[config.mk]
export PLATFORM = asap7
export DESIGN_NAME = bit_scan_seq
export DESIGN_NICKNAME = d
export VERILOG_FILES = /design/src/rtl/bit_scan_seq.sv
export SDC_FILE = /design/constraint.sdc
export NUM_CORES = 1
export LEC_CHECK = 0
export BUFFER_PORTS_ARGS = -buffer_cell BUFx2_ASAP7_75t_R
export CAP_MARGIN = 40
export CORE_MARGIN = 1.2
export CORE_UTILIZATION = 40
export CORNER = TC
export CTS_CLUSTER_SIZE = 14
export DETAILED_ROUTE_END_ITERATION = 8
export PLACE_DENSITY = 0.61
export RECOVER_POWER = 100
export SLEW_MARGIN = 15
export SYNTH_ARGS = -nofsm -noshare
export SYNTH_HDL_FRONTEND = slang
export SYNTH_SLANG_ARGS = --single-unit
export TNS_END_PERCENT = 10
[constraint.sdc]
# times in ps, capacitances in fF
create_clock -name clk -period 415 [get_ports clk]
set_clock_uncertainty 10 [all_clocks]
set_input_delay 20.75 -clock clk [delete_from_list [all_inputs] [get_ports clk]]
set_output_delay 20.75 -clock clk [all_outputs]
set_load 1 [all_outputs]
[src/rtl/bit_scan_seq.sv]
// Sequential bit scanner: accepts a W-bit vector and emits one beat per matching bit.
// Define BIT_SCAN_SEQ_PIPELINE_EN to accept the next vector on the cycle its predecessor's last beat transfers.
module bit_scan_seq #(
  parameter int W                   = 32,
  parameter int D                   = $clog2(W),
  parameter bit OPT_FIND_FIRST_ZERO = 1'b0,
  parameter bit OPT_MSB_FIRST       = 1'b0
) (
  input  logic         clk,
  input  logic         rst_n,
  input  logic         in_vld,
  input  logic [W-1:0] in_x,
  output logic         in_rdy,
  output logic         out_vld,
  input  logic         out_rdy,
  output logic [D-1:0] out_n,
  output logic [W-1:0] out_y,
  output logic         out_last,
  output logic         out_empty,
  output logic         busy
);

  typedef enum logic [0:0] {IDLE = 1'b0, EMIT = 1'b1} state_e;

  state_e       state_q;
  logic [W-1:0] pend_q, pend_d, load_d;
  logic         zflag_q;
  logic [W-1:0] sel_y;
  logic [D-1:0] sel_n;
  logic         one_left;
  logic         accept, xfer;

  // Zero mode scans the complement, so both modes share one set-bit scanner.
  assign load_d = OPT_FIND_FIRST_ZERO ? ~in_x : in_x;

  // The last set bit visited wins: ascending visit picks the highest, descending the lowest.
  always_comb begin
    sel_y = '0;
    sel_n = '0;
    if (OPT_MSB_FIRST) begin
      for (int i = 0; i < W; i++) begin
        if (pend_q[i]) begin
          sel_y    = '0;
          sel_y[i] = 1'b1;
          sel_n    = D'(i);
        end
      end
    end else begin
      for (int i = W - 1; i >= 0; i--) begin
        if (pend_q[i]) begin
          sel_y    = '0;
          sel_y[i] = 1'b1;
          sel_n    = D'(i);
        end
      end
    end
  end

  assign one_left  = (pend_q != '0) && ((pend_q & (pend_q - W'(1))) == '0);

  assign out_vld   = (state_q == EMIT);
  assign busy      = (state_q == EMIT);
  assign out_y     = (out_vld && !zflag_q) ? sel_y : '0;
  assign out_n     = (out_vld && !zflag_q) ? sel_n : '0;
  assign out_last  = out_vld & (zflag_q | one_left);
  assign out_empty = out_vld & zflag_q;

`ifdef BIT_SCAN_SEQ_PIPELINE_EN
  assign in_rdy = (state_q == IDLE) | (out_vld & out_rdy & out_last);
`else
  assign in_rdy = (state_q == IDLE);
`endif

  assign accept = in_vld & in_rdy;
  assign xfer   = out_vld & out_rdy;
  assign pend_d = pend_q & ~out_y;

  always_ff @(posedge clk) begin
    // NOTE: reset is synchronous, so it is only sampled here on the clock edge.
    if (!rst_n) begin
      state_q <= IDLE;
      pend_q  <= '0;
      zflag_q <= 1'b0;
    end else begin
      if (xfer) begin
        pend_q <= pend_d;
        if (out_last) begin
          state_q <= IDLE;
          zflag_q <= 1'b0;
        end
      end
      // NOTE: with non-blocking assignments the later acceptance overrides the retire above.
      if (accept) begin
        pend_q  <= load_d;
        zflag_q <= (load_d == '0);
        state_q <= EMIT;
      end
    end
  end

endmodule

=== After elaboration in Yosys (flattened, before gate mapping) ===
Cells that the tools add are included.

* Bits in registers: 34
* Bits of input ports: 36
* Output and inout port bits: 42
* Logic and storage cells: 94

* $add $sub $neg: 1
* Muxes and demuxes: 72
* Bitwise operators: 9
* Reductions and logical operators: 9

{| class="wikitable"
|+ Operators by type and width
! cell !! number
|-
| $mux W32 || 35
|-
| $mux W5 || 33
|-
| $and A32 B32 Y32 || 2
|-
| $logic_not A32 Y1 || 2
|-
| $not A32 Y32 || 1
|-
| $reduce_bool A32 Y1 || 1
|-
| $sub A32 B1 Y32 const B || 1
|-
| $and A1 B1 Y1 || 4
|-
| $mux W1 || 4
|-
| $reduce_bool A2 Y1 || 2
|-
| $logic_and A1 B1 Y1 || 2
|-
| $reduce_and A2 Y1 || 1
|-
| $logic_not A1 Y1 || 1
|-
| $not A1 Y1 || 1
|-
| $or A1 B1 Y1 || 1
|}

=== Longest topological paths before layout ===
Gate-level depths: netlist of the first run.

* Word-level depth: 37
* Depth in mapped cells: 8
* Mapped depth without buffers: 7

=== Worst setup path before layout of the first run ===
Ideal clock, no wire load.

* Path kind: reg2reg
* Start point: register pend_q[9]
* End point: register state_q (netlist: busy)
* Setup time: 5.7 ps
* Data arrival time: 311.5 ps
* Required time: 399.3 ps
* Path slack: 87.8 ps
* Cell stages (with the launch flop): 9
* Period minus slack after synthesis: 327.2 ps
* Cell sequence: DFFHQNx1 > BUFx6f > AND4x2 > AND5x2 > AND5x2 > AO21x1 > AND5x1 > NAND3x1 > AO21x2

* Cells in the longest elaborated chain, start to end: 8

{| class="wikitable"
|+ RTL lines
! what !! line !! RTL
|-
| start: declaration || 26 || <nowiki>logic [W-1:0] pend_q, pend_d, load_d;</nowiki>
|-
| start signal: assignment || 86 || <nowiki>pend_q <= pend_d;</nowiki>
|-
| start signal: assignment || 94 || <nowiki>pend_q <= load_d;</nowiki>
|-
| $sub A32 B1 Y32 || 59 || <nowiki>assign one_left = (pend_q != '0) && ((pend_q & (pend_q - W'(1))) == '0);</nowiki>
|-
| $and A32 B32 Y32 || 59 ||
|-
| $logic_not A32 Y1 || 59 ||
|-
| $logic_and A1 B1 Y1 * || 59 ||
|-
| $or A1 B1 Y1 * || 65 || <nowiki>assign out_last = out_vld & (zflag_q | one_left);</nowiki>
|-
| $and A1 B1 Y1 * || 65 ||
|-
| $reduce_bool A2 Y1 (no line) * || -- ||
|-
| $reduce_and A2 Y1 (no line) * || -- ||
|-
| end signal: assignment || 81 || <nowiki>state_q <= IDLE;</nowiki>
|-
| end signal: assignment || 88 || <nowiki>state_q <= IDLE;</nowiki>
|-
| end signal: assignment || 96 || <nowiki>state_q <= EMIT;</nowiki>
|-
| end: declaration || 25 || <nowiki>state_e state_q;</nowiki>
|}

Mark *: on every way between the ends. The rest lies on a longest branch, timed or not.
A chain may end at the register's enable or synchronous reset.

=== Final worst setup path of the first run ===
* Start point: register pend_q[27]
* End point: output out_last

* Cells in the longest elaborated chain, start to end: 6

{| class="wikitable"
|+ RTL lines
! what !! line !! RTL
|-
| $sub A32 B1 Y32 || 59 ||
|-
| $and A32 B32 Y32 || 59 ||
|-
| $logic_not A32 Y1 || 59 ||
|-
| $logic_and A1 B1 Y1 * || 59 ||
|-
| $or A1 B1 Y1 * || 65 ||
|-
| $and A1 B1 Y1 * || 65 ||
|-
| end: declaration || 18 || <nowiki>output logic out_last,</nowiki>
|}

Marks and branches as above.

==> impl_metrics.tcl, run 1 <==
set metrics [dict create \
    run_status "completed" \
    drtIter0Drc 102 \
    vias 4780 \
    critPathCaptureType "output port" \
    ys_seq_elements 34 \
    syn_area_per_cell_um2 0.114 \
    post-route-period-util 0.990 \
    syn2layout_area_growth_pct 27.0 \
    globalplace.congestion 0.623 \
    synth_cell_types 35 \
    drv_cap 0 \
    cts-buffers-inserted 5 \
    p_per_area_mw_per_mm2 7080 \
    finalHoldViolations 0 \
    die_y_um 13.3 \
    antenna_cells 0 \
    drive_gt1_frac 0.506 \
    maxSlewHeadroom 0.423 \
    routed_wl_um 1480 \
    htree_levels 2 \
    utilization 0.527 \
    grt_max_degree 43 \
    clkSlewWorstSetupHoldPaths_ps 24 \
    syn_inst 414 \
    ant_nets 0 \
    power.leakage_nw 57.2 \
    drc 0 \
    cp.required_ps 384 \
    yosysWarnings 1 \
    die_w_um 13.3 \
    io_pins 78 \
    syn_area_um2 47.2 \
    grt_remaining_overflow 0 \
    yosysSeqAreaShare 0.210 \
    hpwl_um 1110 \
    port_buffers 77 \
    min_path_type "input pin to flip-flop" \
    setup_viol 0 \
    worst_path_max_delay_cell "DFFHQNx1" \
    core-area_um2 114 \
    vias_per_cell 7.70 \
    slowest_delay_ps 69 \
    wl_per_cell_um 2.38 \
    cts_tree "done" \
    criticalPathCategory "flip-flop to output port" \
    worst-slew-pin-transition_ps 185 \
    place_ws_ps 54.8 \
    cp-start-kind "flip-flop" \
    fmax_mhz 2430 \
    root_buffer "BUFx4" \
    crit_path_frequent_cell "AND5x1" \
    critPathMaxFanout 5 \
    grt_first_pass_wirelength_um 2210 \
    cp.arrival_ps 380 \
    fin_ws_ps 4.14 \
    critical_path.cell_chain "AND4x1 > AND5x1 > AND3x1 > AO21x1 > AND5x1 > NAND3x1 > OAI21x1 > BUFx3" \
    fin_nets 578 \
    r2r_setup_slack_ps 76 \
    grt_pass1_vias 4244 \
    finalMaxSlewViolations 0 \
    cts.sinks 34 \
    dr.pass1.iters 4 \
    grt_use_total 0.0970 \
    start_util 0.415 \
    clk_latency_ps 58 \
    syn_nets 450 \
    peakVddDrop_v 0.00240 \
    row_count 39 \
    cts_buffer_depth 2 \
    min_period_ps 411 \
    die_area_um2 176 \
]
==> metal layers <==
layer	GRT usage	wire, um	part of all wire	up-vias
M7	0	3	0.0020	-
M6	0	0	0	4
M5	0.0282	64	0.043	4
M4	0.0225	174	0.12	74
M3	0.186	673	0.46	419
M2	0.235	560	0.38	2502
M1	-	-	-	1777
==> layout make-up <==
class	count	area, um^2
Clock inverter	1	0.0729
Timing Repair Buffer	158	12.5
Clock buffer	7	0.919
Multi-Input combinational cell	303	32.5
Inverter	40	1.76
Tap cell	78	2.27
Fill cell	644	53.8
Sequential cell	34	10.0
==> sequential cells by signal, summed over array words and instances (netlist names) <==
signal   cells
pend_q      32
busy         1
zflag_q      1
==> cells in the mapped netlist <==
cell type / count / area, um^2
OAI21x1: 5 / 0.583
MAJx2: 1 / 0.131
OA31x2: 2 / 0.437
OR4x1: 8 / 0.816
OA211x2: 18 / 2.10
DFFHQNx1: 34 / 9.91
AND4x1: 31 / 3.16
OA21x2: 16 / 1.63
OR2x2: 1 / 0.0875
INVx1: 39 / 1.71
AO22x1: 1 / 0.131
AND2x4: 2 / 0.292
AND2x2: 42 / 3.67
BUFx2: 25 / 1.82
BUFx6f: 3 / 0.437
AND5x1: 8 / 0.933
AO31x2: 3 / 0.700
BUFx3: 8 / 0.700
AND5x2: 4 / 1.17
INVx2: 1 / 0.0583
NAND3x1: 2 / 0.321
AO21x2: 1 / 0.102
AND3x4: 2 / 0.408
AND3x1: 37 / 3.24
AOI211x1: 16 / 2.80
AO21x1: 45 / 3.94
AO32x1: 2 / 0.233
BUFx4f: 1 / 0.117
NOR2x1: 11 / 0.962
OR3x1: 6 / 0.525
NAND2x1: 19 / 1.66
AND4x2: 8 / 0.933
AOI21x1: 5 / 0.583
OR5x1: 6 / 0.700
AOI221x1: 1 / 0.204
==> worst paths after layout <==
| path | start | to | cells after the start |
|---|---|---|---|
| worst max-delay path | pend_q[27]$_SDFFE_PN0P_ | out_last | 8 |
| worst min-delay path | in_x[30] | zflag_q$_SDFFE_PN0P_ | 4 |
| worst max register to register | pend_q[1]$_SDFFE_PN0P_ | pend_q[21]$_SDFFE_PN0P_ | 7 |
| worst min register to register | pend_q[13]$_SDFFE_PN0P_ | pend_q[13]$_SDFFE_PN0P_ | 2 |
==> per-stage QoR <==
stage	TNS, ps	std cells	hold WS, ps	total power (W)	cell area (um^2)
final	0	621	1.28	0.000424	60.0
after detailed placement	0	552	41.3	0.000327	53.8
after floorplan	0	414	20.7	0.000293	47.2
after global placement	0	552	40.6	0.000327	53.8
after global routing	-1.06	621	2.48	0.000435	60.0
after CTS	0	599	1.75	0.000412	57.9
==> worst max-delay path: cells and delay by family, from the launching register on <==
kind / cells / cell delay, ps
flops: 1 / 69
compound gates: 2 / 32
simple gates: 5 / 198
buf+inv: 1 / 22
==> cells by family after synthesis <==
logic type | share of synthesized area
and+or+nand+nor | 0.400
buffers and inverters | 0.103
AOI/OAI and AO/OA | 0.285
DFF | 0.210
adders and majority gates | 0.00278
==> power breakdown <==
part / internal (W) / leakage [nW] / switching, W
registers: 0.000109 / 8.03 / 0.0000105
clock network: 0.0000428 / 1.29 / 0.0000368
logic: 0.000112 / 47.8 / 0.000113
total: 0.000264 / 57.2 / 0.000161
==> placed cells by master (no fill, tap or decap), types with 3 or more instances in the layout <==
cell type  instances
AOI21x1            5
NAND2x1           19
OR4x1              8
AND5x1             8
AO31x2             3
DFFHQNx2           8
BUFx6f             4
BUFx3             44
AND3x1            37
BUFx2            110
AND2x2            42
OR5x1              6
AOI211x1          16
AO21x1            45
OA211x2           18
OAI21x1            5
BUFx4              5
OR3x1              6
AND4x1            31
OA21x2            16
AND4x2             8
INVx1             39
DFFHQNx1          26
AND5x2             4
NOR2x1            11
==> what timing repair did <==
item                                   CTS  global route
pin swaps                                3             9
resized for setup                        7             6
hold buffers                            29             0
setup buffers                           10            21
endpoints found under the hold margin   25             0
setup endpoints to repair                2             3
cloned                                   0             1
Note: power is estimated with default switching activity, not from simulation.
==> run 2, diff against run 1 <==
--- a/config.mk
+++ b/config.mk
@@ -10,6 +10,7 @@
 export CORE_MARGIN = 1.2
 export CORE_UTILIZATION = 40
 export CORNER = TC
+export CTS_BUF_LIST = BUFx4_ASAP7_75t_R
 export CTS_CLUSTER_SIZE = 14
 export DETAILED_ROUTE_END_ITERATION = 8
 export PLACE_DENSITY = 0.61
==> run 2 against run 1 <==
Compared with the run above: combinational power about the same; final cell count decreased by 0.32%; critical path depth unchanged; global-route usage hardly changed; largest cell class unchanged.
==> impl_metrics.tcl, run 2 (same netlist as run 1, synthesis figures left out) <==
set metrics [dict create \
    run_status "completed" \
    grt_remaining_overflow 0 \
    syn2layout_area_growth_pct 25.1 \
    clkSlewWorstSetupHoldPaths_ps 24 \
    drive_gt1_frac 0.503 \
    dr.pass1.iters 4 \
    routed_wl_um 1460 \
    cts_buffer_depth 2 \
    rsz0062_at_grt "true" \
    post-route-period-util 0.994 \
    critPathCaptureType "output port" \
    cts_tree "done" \
    seqPwrFrac 0.297 \
    core-area_um2 114 \
    critPathMaxFanout 7 \
    power.leakage_nw 56.0 \
    regMostFlops "pend_q" \
    cp.arrival_ps 382 \
    drv_cap 0 \
    cp-start-kind "flip-flop" \
    worst_path_max_delay_cell "DFFHQNx2" \
    die_area_um2 176 \
    layout_common_cells "BUFx2 (113), AO21x1 (45), AND2x2 (43)" \
    largest_reg_flops 32 \
    min_path_type "input pin to flip-flop" \
    critical_path.cell_chain "AND4x1 > AND5x1 > AND5x2 > AO21x1 > AND5x1 > NAND3x1 > OAI21x1 > BUFx3" \
    antenna_cells 0 \
    root_buffer "BUFx4" \
    power_w 0.000403 \
    vias_per_cell 7.59 \
    netSwitchingFraction 0.395 \
    final_area_um2 59.1 \
    p_clk_frac 0.150 \
    die_y_um 13.3 \
    numPlacedInstances 552 \
    finalHoldViolations 0 \
    cts-buffers-inserted 5 \
    clk_latency_ps 57 \
    drc 0 \
    final_cells 619 \
    cp.required_ps 384 \
    placed_area_um2 53.8 \
    hpwl_um 1110 \
    port_buffers 77 \
    maxSlewHeadroom 0.420 \
    grt_pass1_vias 4250 \
    fin_setup_tns_ps 0 \
    p_sw_w 0.000159 \
    row_count 39 \
    wl_per_cell_um 2.37 \
    layout_commonest_cell "BUFx2" \
    grt_first_pass_wirelength_um 2210 \
    vias 4696 \
    criticalPathCategory "flip-flop to output port" \
    worst-slew-pin-transition_ps 186 \
    htree_levels 2 \
    drtIter0Drc 137 \
    setup_viol 0 \
    slowest_delay_ps 73 \
    fin_nets 576 \
    finalMaxSlewViolations 0 \
    start_util 0.415 \
    cts.sinks 34 \
    die_w_um 13.3 \
    fmax_mhz 2420 \
    power.internal_w 0.000244 \
    ant_nets 0 \
    globalplace.congestion 0.623 \
    min_period_ps 413 \
    grt_max_degree 43 \
    grt_use_total 0.0968 \
    combPwrFrac 0.553 \
    peakVddDrop_v 0.00242 \
    hold-worst-slack_ps 1.66 \
    io_pins 78 \
    crit_path_frequent_cell "AND5x1" \
    p_per_area_mw_per_mm2 6820 \
]
[run 2: power by group through the flow]
stage / logic, W / registers [W] / clock network (W)
2_1_floorplan: 0.000174 / 0.000119 / 0
3_3_place_gp: 0.000202 / 0.000124 / 0
3_5_place_dp: 0.000202 / 0.000125 / 0
4_1_cts: 0.000212 / 0.000120 / 0.0000603
5_1_grt: 0.000231 / 0.000120 / 0.0000629
6_report: 0.000223 / 0.000120 / 0.0000605
[run 2: worst paths after layout]
path,startpoint,to,slack [ps],depth (start not counted)
setup reg to reg,pend_q[4]$_SDFFE_PN0P_,pend_q[21]$_SDFFE_PN0P_,67,7
setup / recovery,pend_q[18]$_SDFFE_PN0P_,out_last,2,8
hold reg to reg,pend_q[13]$_SDFFE_PN0P_,pend_q[13]$_SDFFE_PN0P_,69,2
hold / removal,in_x[30],zflag_q$_SDFFE_PN0P_,2,4
[run 2: routing by layer]
| layer | wire (um) | vias to the layer above | global-route usage |
|---|---|---|---|
| M7 | 0 | - | 0 |
| M6 | 0 | 0 | 0 |
| M5 | 53 | 0 | 0.0275 |
| M4 | 169 | 60 | 0.0225 |
| M3 | 680 | 387 | 0.186 |
| M2 | 560 | 2476 | 0.235 |
| M1 | - | 1773 | - |
[run 2: layout make-up]
cell class              instances  area (um^2)
repair buffers                156         12.2
well taps                      78         2.27
fillers                       653         54.7
clock inverters                 3        0.190
flip-flops and latches         34         10.0
inverters                      40         1.76
multi-input cells             303         32.1
clock buffers                   5        0.510
[run 2: critical path: cells and delay by family, from the launching register on]
| family | cells | cell delay, ps |
|---|---|---|
| simple gates | 5 | 196 |
| flops | 1 | 73 |
| compound gates | 2 | 32 |
| buf+inv | 1 | 22 |
[run 2: stage by stage]
stage	worst slack, ps	utilization
3_5_place_dp	54.8	0.473
3_3_place_gp	56.7	0.473
6_report	2.36	0.519
5_1_grt	-1.10	0.519
4_1_cts	1.30	0.506
2_1_floorplan	87.8	-
[run 2: what timing repair did]
action / in CTS / in global routing
setup buffers: 10 / 19
endpoints found under the hold margin: 25 / 0
setup endpoints to repair: 2 / 2
pin swaps: 3 / 6
hold buffers: 29 / 0
resized for setup: 7 / 7
gates cloned: 0 / 1
==> run 3, diff against run 2 <==
--- a/config.mk
+++ b/config.mk
@@ -8,12 +8,12 @@
 export BUFFER_PORTS_ARGS = -buffer_cell BUFx2_ASAP7_75t_R
 export CAP_MARGIN = 40
 export CORE_MARGIN = 1.2
-export CORE_UTILIZATION = 40
+export CORE_UTILIZATION = 57
 export CORNER = TC
 export CTS_BUF_LIST = BUFx4_ASAP7_75t_R
 export CTS_CLUSTER_SIZE = 14
 export DETAILED_ROUTE_END_ITERATION = 8
-export PLACE_DENSITY = 0.61
+export PLACE_DENSITY = 0.82
 export RECOVER_POWER = 100
 export SLEW_MARGIN = 15
 export SYNTH_ARGS = -nofsm -noshare
==> constraint.sdc (replaced) <==
# times in ps, capacitances in fF
create_clock -name clk -period 425 [get_ports clk]
set_clock_uncertainty 10 [all_clocks]
set_input_delay 21.25 -clock clk [delete_from_list [all_inputs] [get_ports clk]]
set_output_delay 21.25 -clock clk [all_outputs]
set_load 1 [all_outputs]
==> run 3 against run 2 <==
Compared with the run above: the run now ends with negative hold slack unresolved; global-route usage grew 2.2 points; via count decreased by 1.9%; sequential share of layout area grew 0.92 points; wire length down 7.6%; hold slack lost 1.7 ps; total power decreased by 4.2%; sequential cell count did not move; combinational power shrank 9%; final cell count fell by 5.8%; die area decreased by 25%; setup slack better by 4.4 ps; clock-buffer cell count up 1; critical endpoint unchanged; highest routed layer unchanged.
==> impl_metrics.tcl, run 3 (same netlist as run 1, synthesis figures left out) <==
set metrics [dict create \
    run_status "complete, but fails checks" \
    violations "negative hold slack" \
    drive_gt1_frac 0.493 \
    criticalPathCategory "flip-flop to output port" \
    critPathTopFamily "simple AND/OR/NAND/NOR gates" \
    die_w_um 11.5 \
    finalMaxSlewViolations 0 \
    regMostFlops "pend_q" \
    rr_startpoint "pend_q[2]$_SDFFE_PN0P_" \
    dr.pass1.iters 4 \
    cts-buffers-inserted 5 \
    port_buffers 77 \
    final_area_um2 56.8 \
    die_y_um 11.5 \
    worst-slew-pin-transition_ps 192 \
    hold-worst-slack_ps -0.0770 \
    fin_setup_tns_ps 0 \
    routed_wl_um 1350 \
    die_area_um2 132 \
    start_util 0.588 \
    cts.sinks 34 \
    clkSlewWorstSetupHoldPaths_ps 24 \
    r2r_cells 7 \
    grt_use_total 0.119 \
    setup_viol 0 \
    fin_ws_ps 6.78 \
    finalHoldViolations 1 \
    min_period_ps 418 \
    drtIter0Drc 108 \
    cts_buffer_depth 2 \
    cp.arrival_ps 387 \
    cp.required_ps 394 \
    maxSlewHeadroom 0.399 \
    p_per_area_mw_per_mm2 6800 \
    layout_commonest_cell "BUFx2" \
    critical_path.cell_chain "AND4x2 > AND2x2 > AO31x2 > AND4x1 > AND5x1 > NAND3x1 > OAI21x1 > BUFx2" \
    vias_per_cell 7.90 \
    m2Wirelength_um 424 \
    wl_per_cell_um 2.32 \
    drc 0 \
    r2r_end "pend_q[21]$_SDFFE_PN0P_" \
    worst_path_max_delay_cell "DFFHQNx2" \
    clk_latency_ps 56 \
    place_ws_ps 58.5 \
    post-route-period-util 0.984 \
    vias 4606 \
    power_w 0.000386 \
    fmax_mhz 2390 \
    row_count 33 \
    layout_common_cells "BUFx2 (106), AO21x1 (45), AND2x2 (43)" \
    r2r_setup_slack_ps 73 \
    grt_remaining_overflow 0 \
    power.leakage_nw 52.3 \
    io_pins 78 \
    min_path_type "input pin to flip-flop" \
    placed_area_um2 52.6 \
    largest_reg_flops 32 \
    globalplace.congestion 0.683 \
    holdPathStages 4 \
    cp-start-kind "flip-flop" \
    grt_max_degree 43 \
    slowest_delay_ps 80 \
    drv_cap 0 \
    hpwl_um 1000 \
    rsz0062_at_grt "false" \
    utilization 0.707 \
    wl_m3_um 643 \
    critPathBufInv 1 \
    syn2layout_area_growth_pct 20.3 \
    hold_start "in_x[10]" \
    root_buffer "BUFx4" \
    route.m4.wl_um 228 \
    antenna_cells 0 \
    fin_nets 552 \
    core-area_um2 80.4 \
    peakVddDrop_v 0.00233 \
    grt_first_pass_wirelength_um 2050 \
    critPathCaptureType "output port" \
    grt_pass1_vias 4030 \
    critPathMaxFanout 10 \
    htree_levels 2 \
    ant_nets 0 \
    cts_tree "done" \
    hold_end "pend_q[10]$_SDFFE_PN0P_" \
]
[run 3: changes by cell type in the layout (fill, tap and decap cells not counted), moves of 2 or more]
cell | previous run | this run
BUFx6f | 4 | 0
AND4x2 | 9 | 7
BUFx2 | 113 | 106
AND4x1 | 30 | 32
DFFHQNx1 | 26 | 17
BUFx3 | 39 | 26
DFFHQNx2 | 8 | 17
[run 3: worst max-delay path by stage]
stage,from,endpoint,slack (ps),cells after the start
CTS,pend_q[7]$_SDFFE_PN0P_,out_last,-1,8
floorplan,pend_q[9]$_SDFFE_PN0P_,busy$_SDFFE_PN0P_,98,8
finish,pend_q[2]$_SDFFE_PN0P_,out_last,7,8
global route,pend_q[18]$_SDFFE_PN0P_,out_last,0.4,8
detailed placement,pend_q[8]$_SDFFE_PN0P_,out_last,58,8
global placement,pend_q[8]$_SDFFE_PN0P_,out_last,61,8
[run 3: area by class of cell]
cell class | count | area (um^2)
sequential | 34 | 10.2
clock buffer | 6 | 0.612
fill | 433 | 23.6
inverter | 40 | 1.75
timing repair buffer | 132 | 10.0
tap | 66 | 1.92
multi-input combinational | 303 | 32.2
clock inverter | 2 | 0.117
[run 3: worst register-to-register path: stages, from the launching register on]
cell and delay [ps]:
DFFHQNx2 80, AND4x2 54, AND2x2 41, AND2x2 36, AND4x1 38, AND4x2 41, AOI211x1 18, OA21x2 32
[run 3: where the power goes]
part | total (W) | switching [W] | leakage (nW) | internal (W)
logic | 0.000204 | 0.000103 | 43.0 | 0.000101
clock network | 0.0000612 | 0.0000346 | 0.819 | 0.0000266
registers | 0.000121 | 0.0000135 | 8.51 | 0.000107
[run 3: per-stage QoR]
step / cells / hold slack [ps]
global placement: 531 / 41.4
CTS: 566 / 0.0816
detailed placement: 531 / 41.6
finish: 583 / -0.0770
floorplan: 414 / 21.2
global route: 583 / 0.990
[run 3: timing repair]
item                                    in CTS  in global routing
gates cloned                                 0                  0
resized for setup                            5                 12
hold buffers                                27                  1
setup buffers                                0                 16
hold endpoints to repair                    24                  1
pin swaps                                    0                  3
endpoints found under the setup margin       2                  2
[run 3: metal layers]
layer  vias up  global-route usage  part of all wire
M7           -                   0                 0
M4          57              0.0318              0.17
M2        2328               0.277              0.31
M3         496               0.237              0.48
M5           0              0.0301             0.041
M1        1725                   -                 -
M6           0                   0                 0
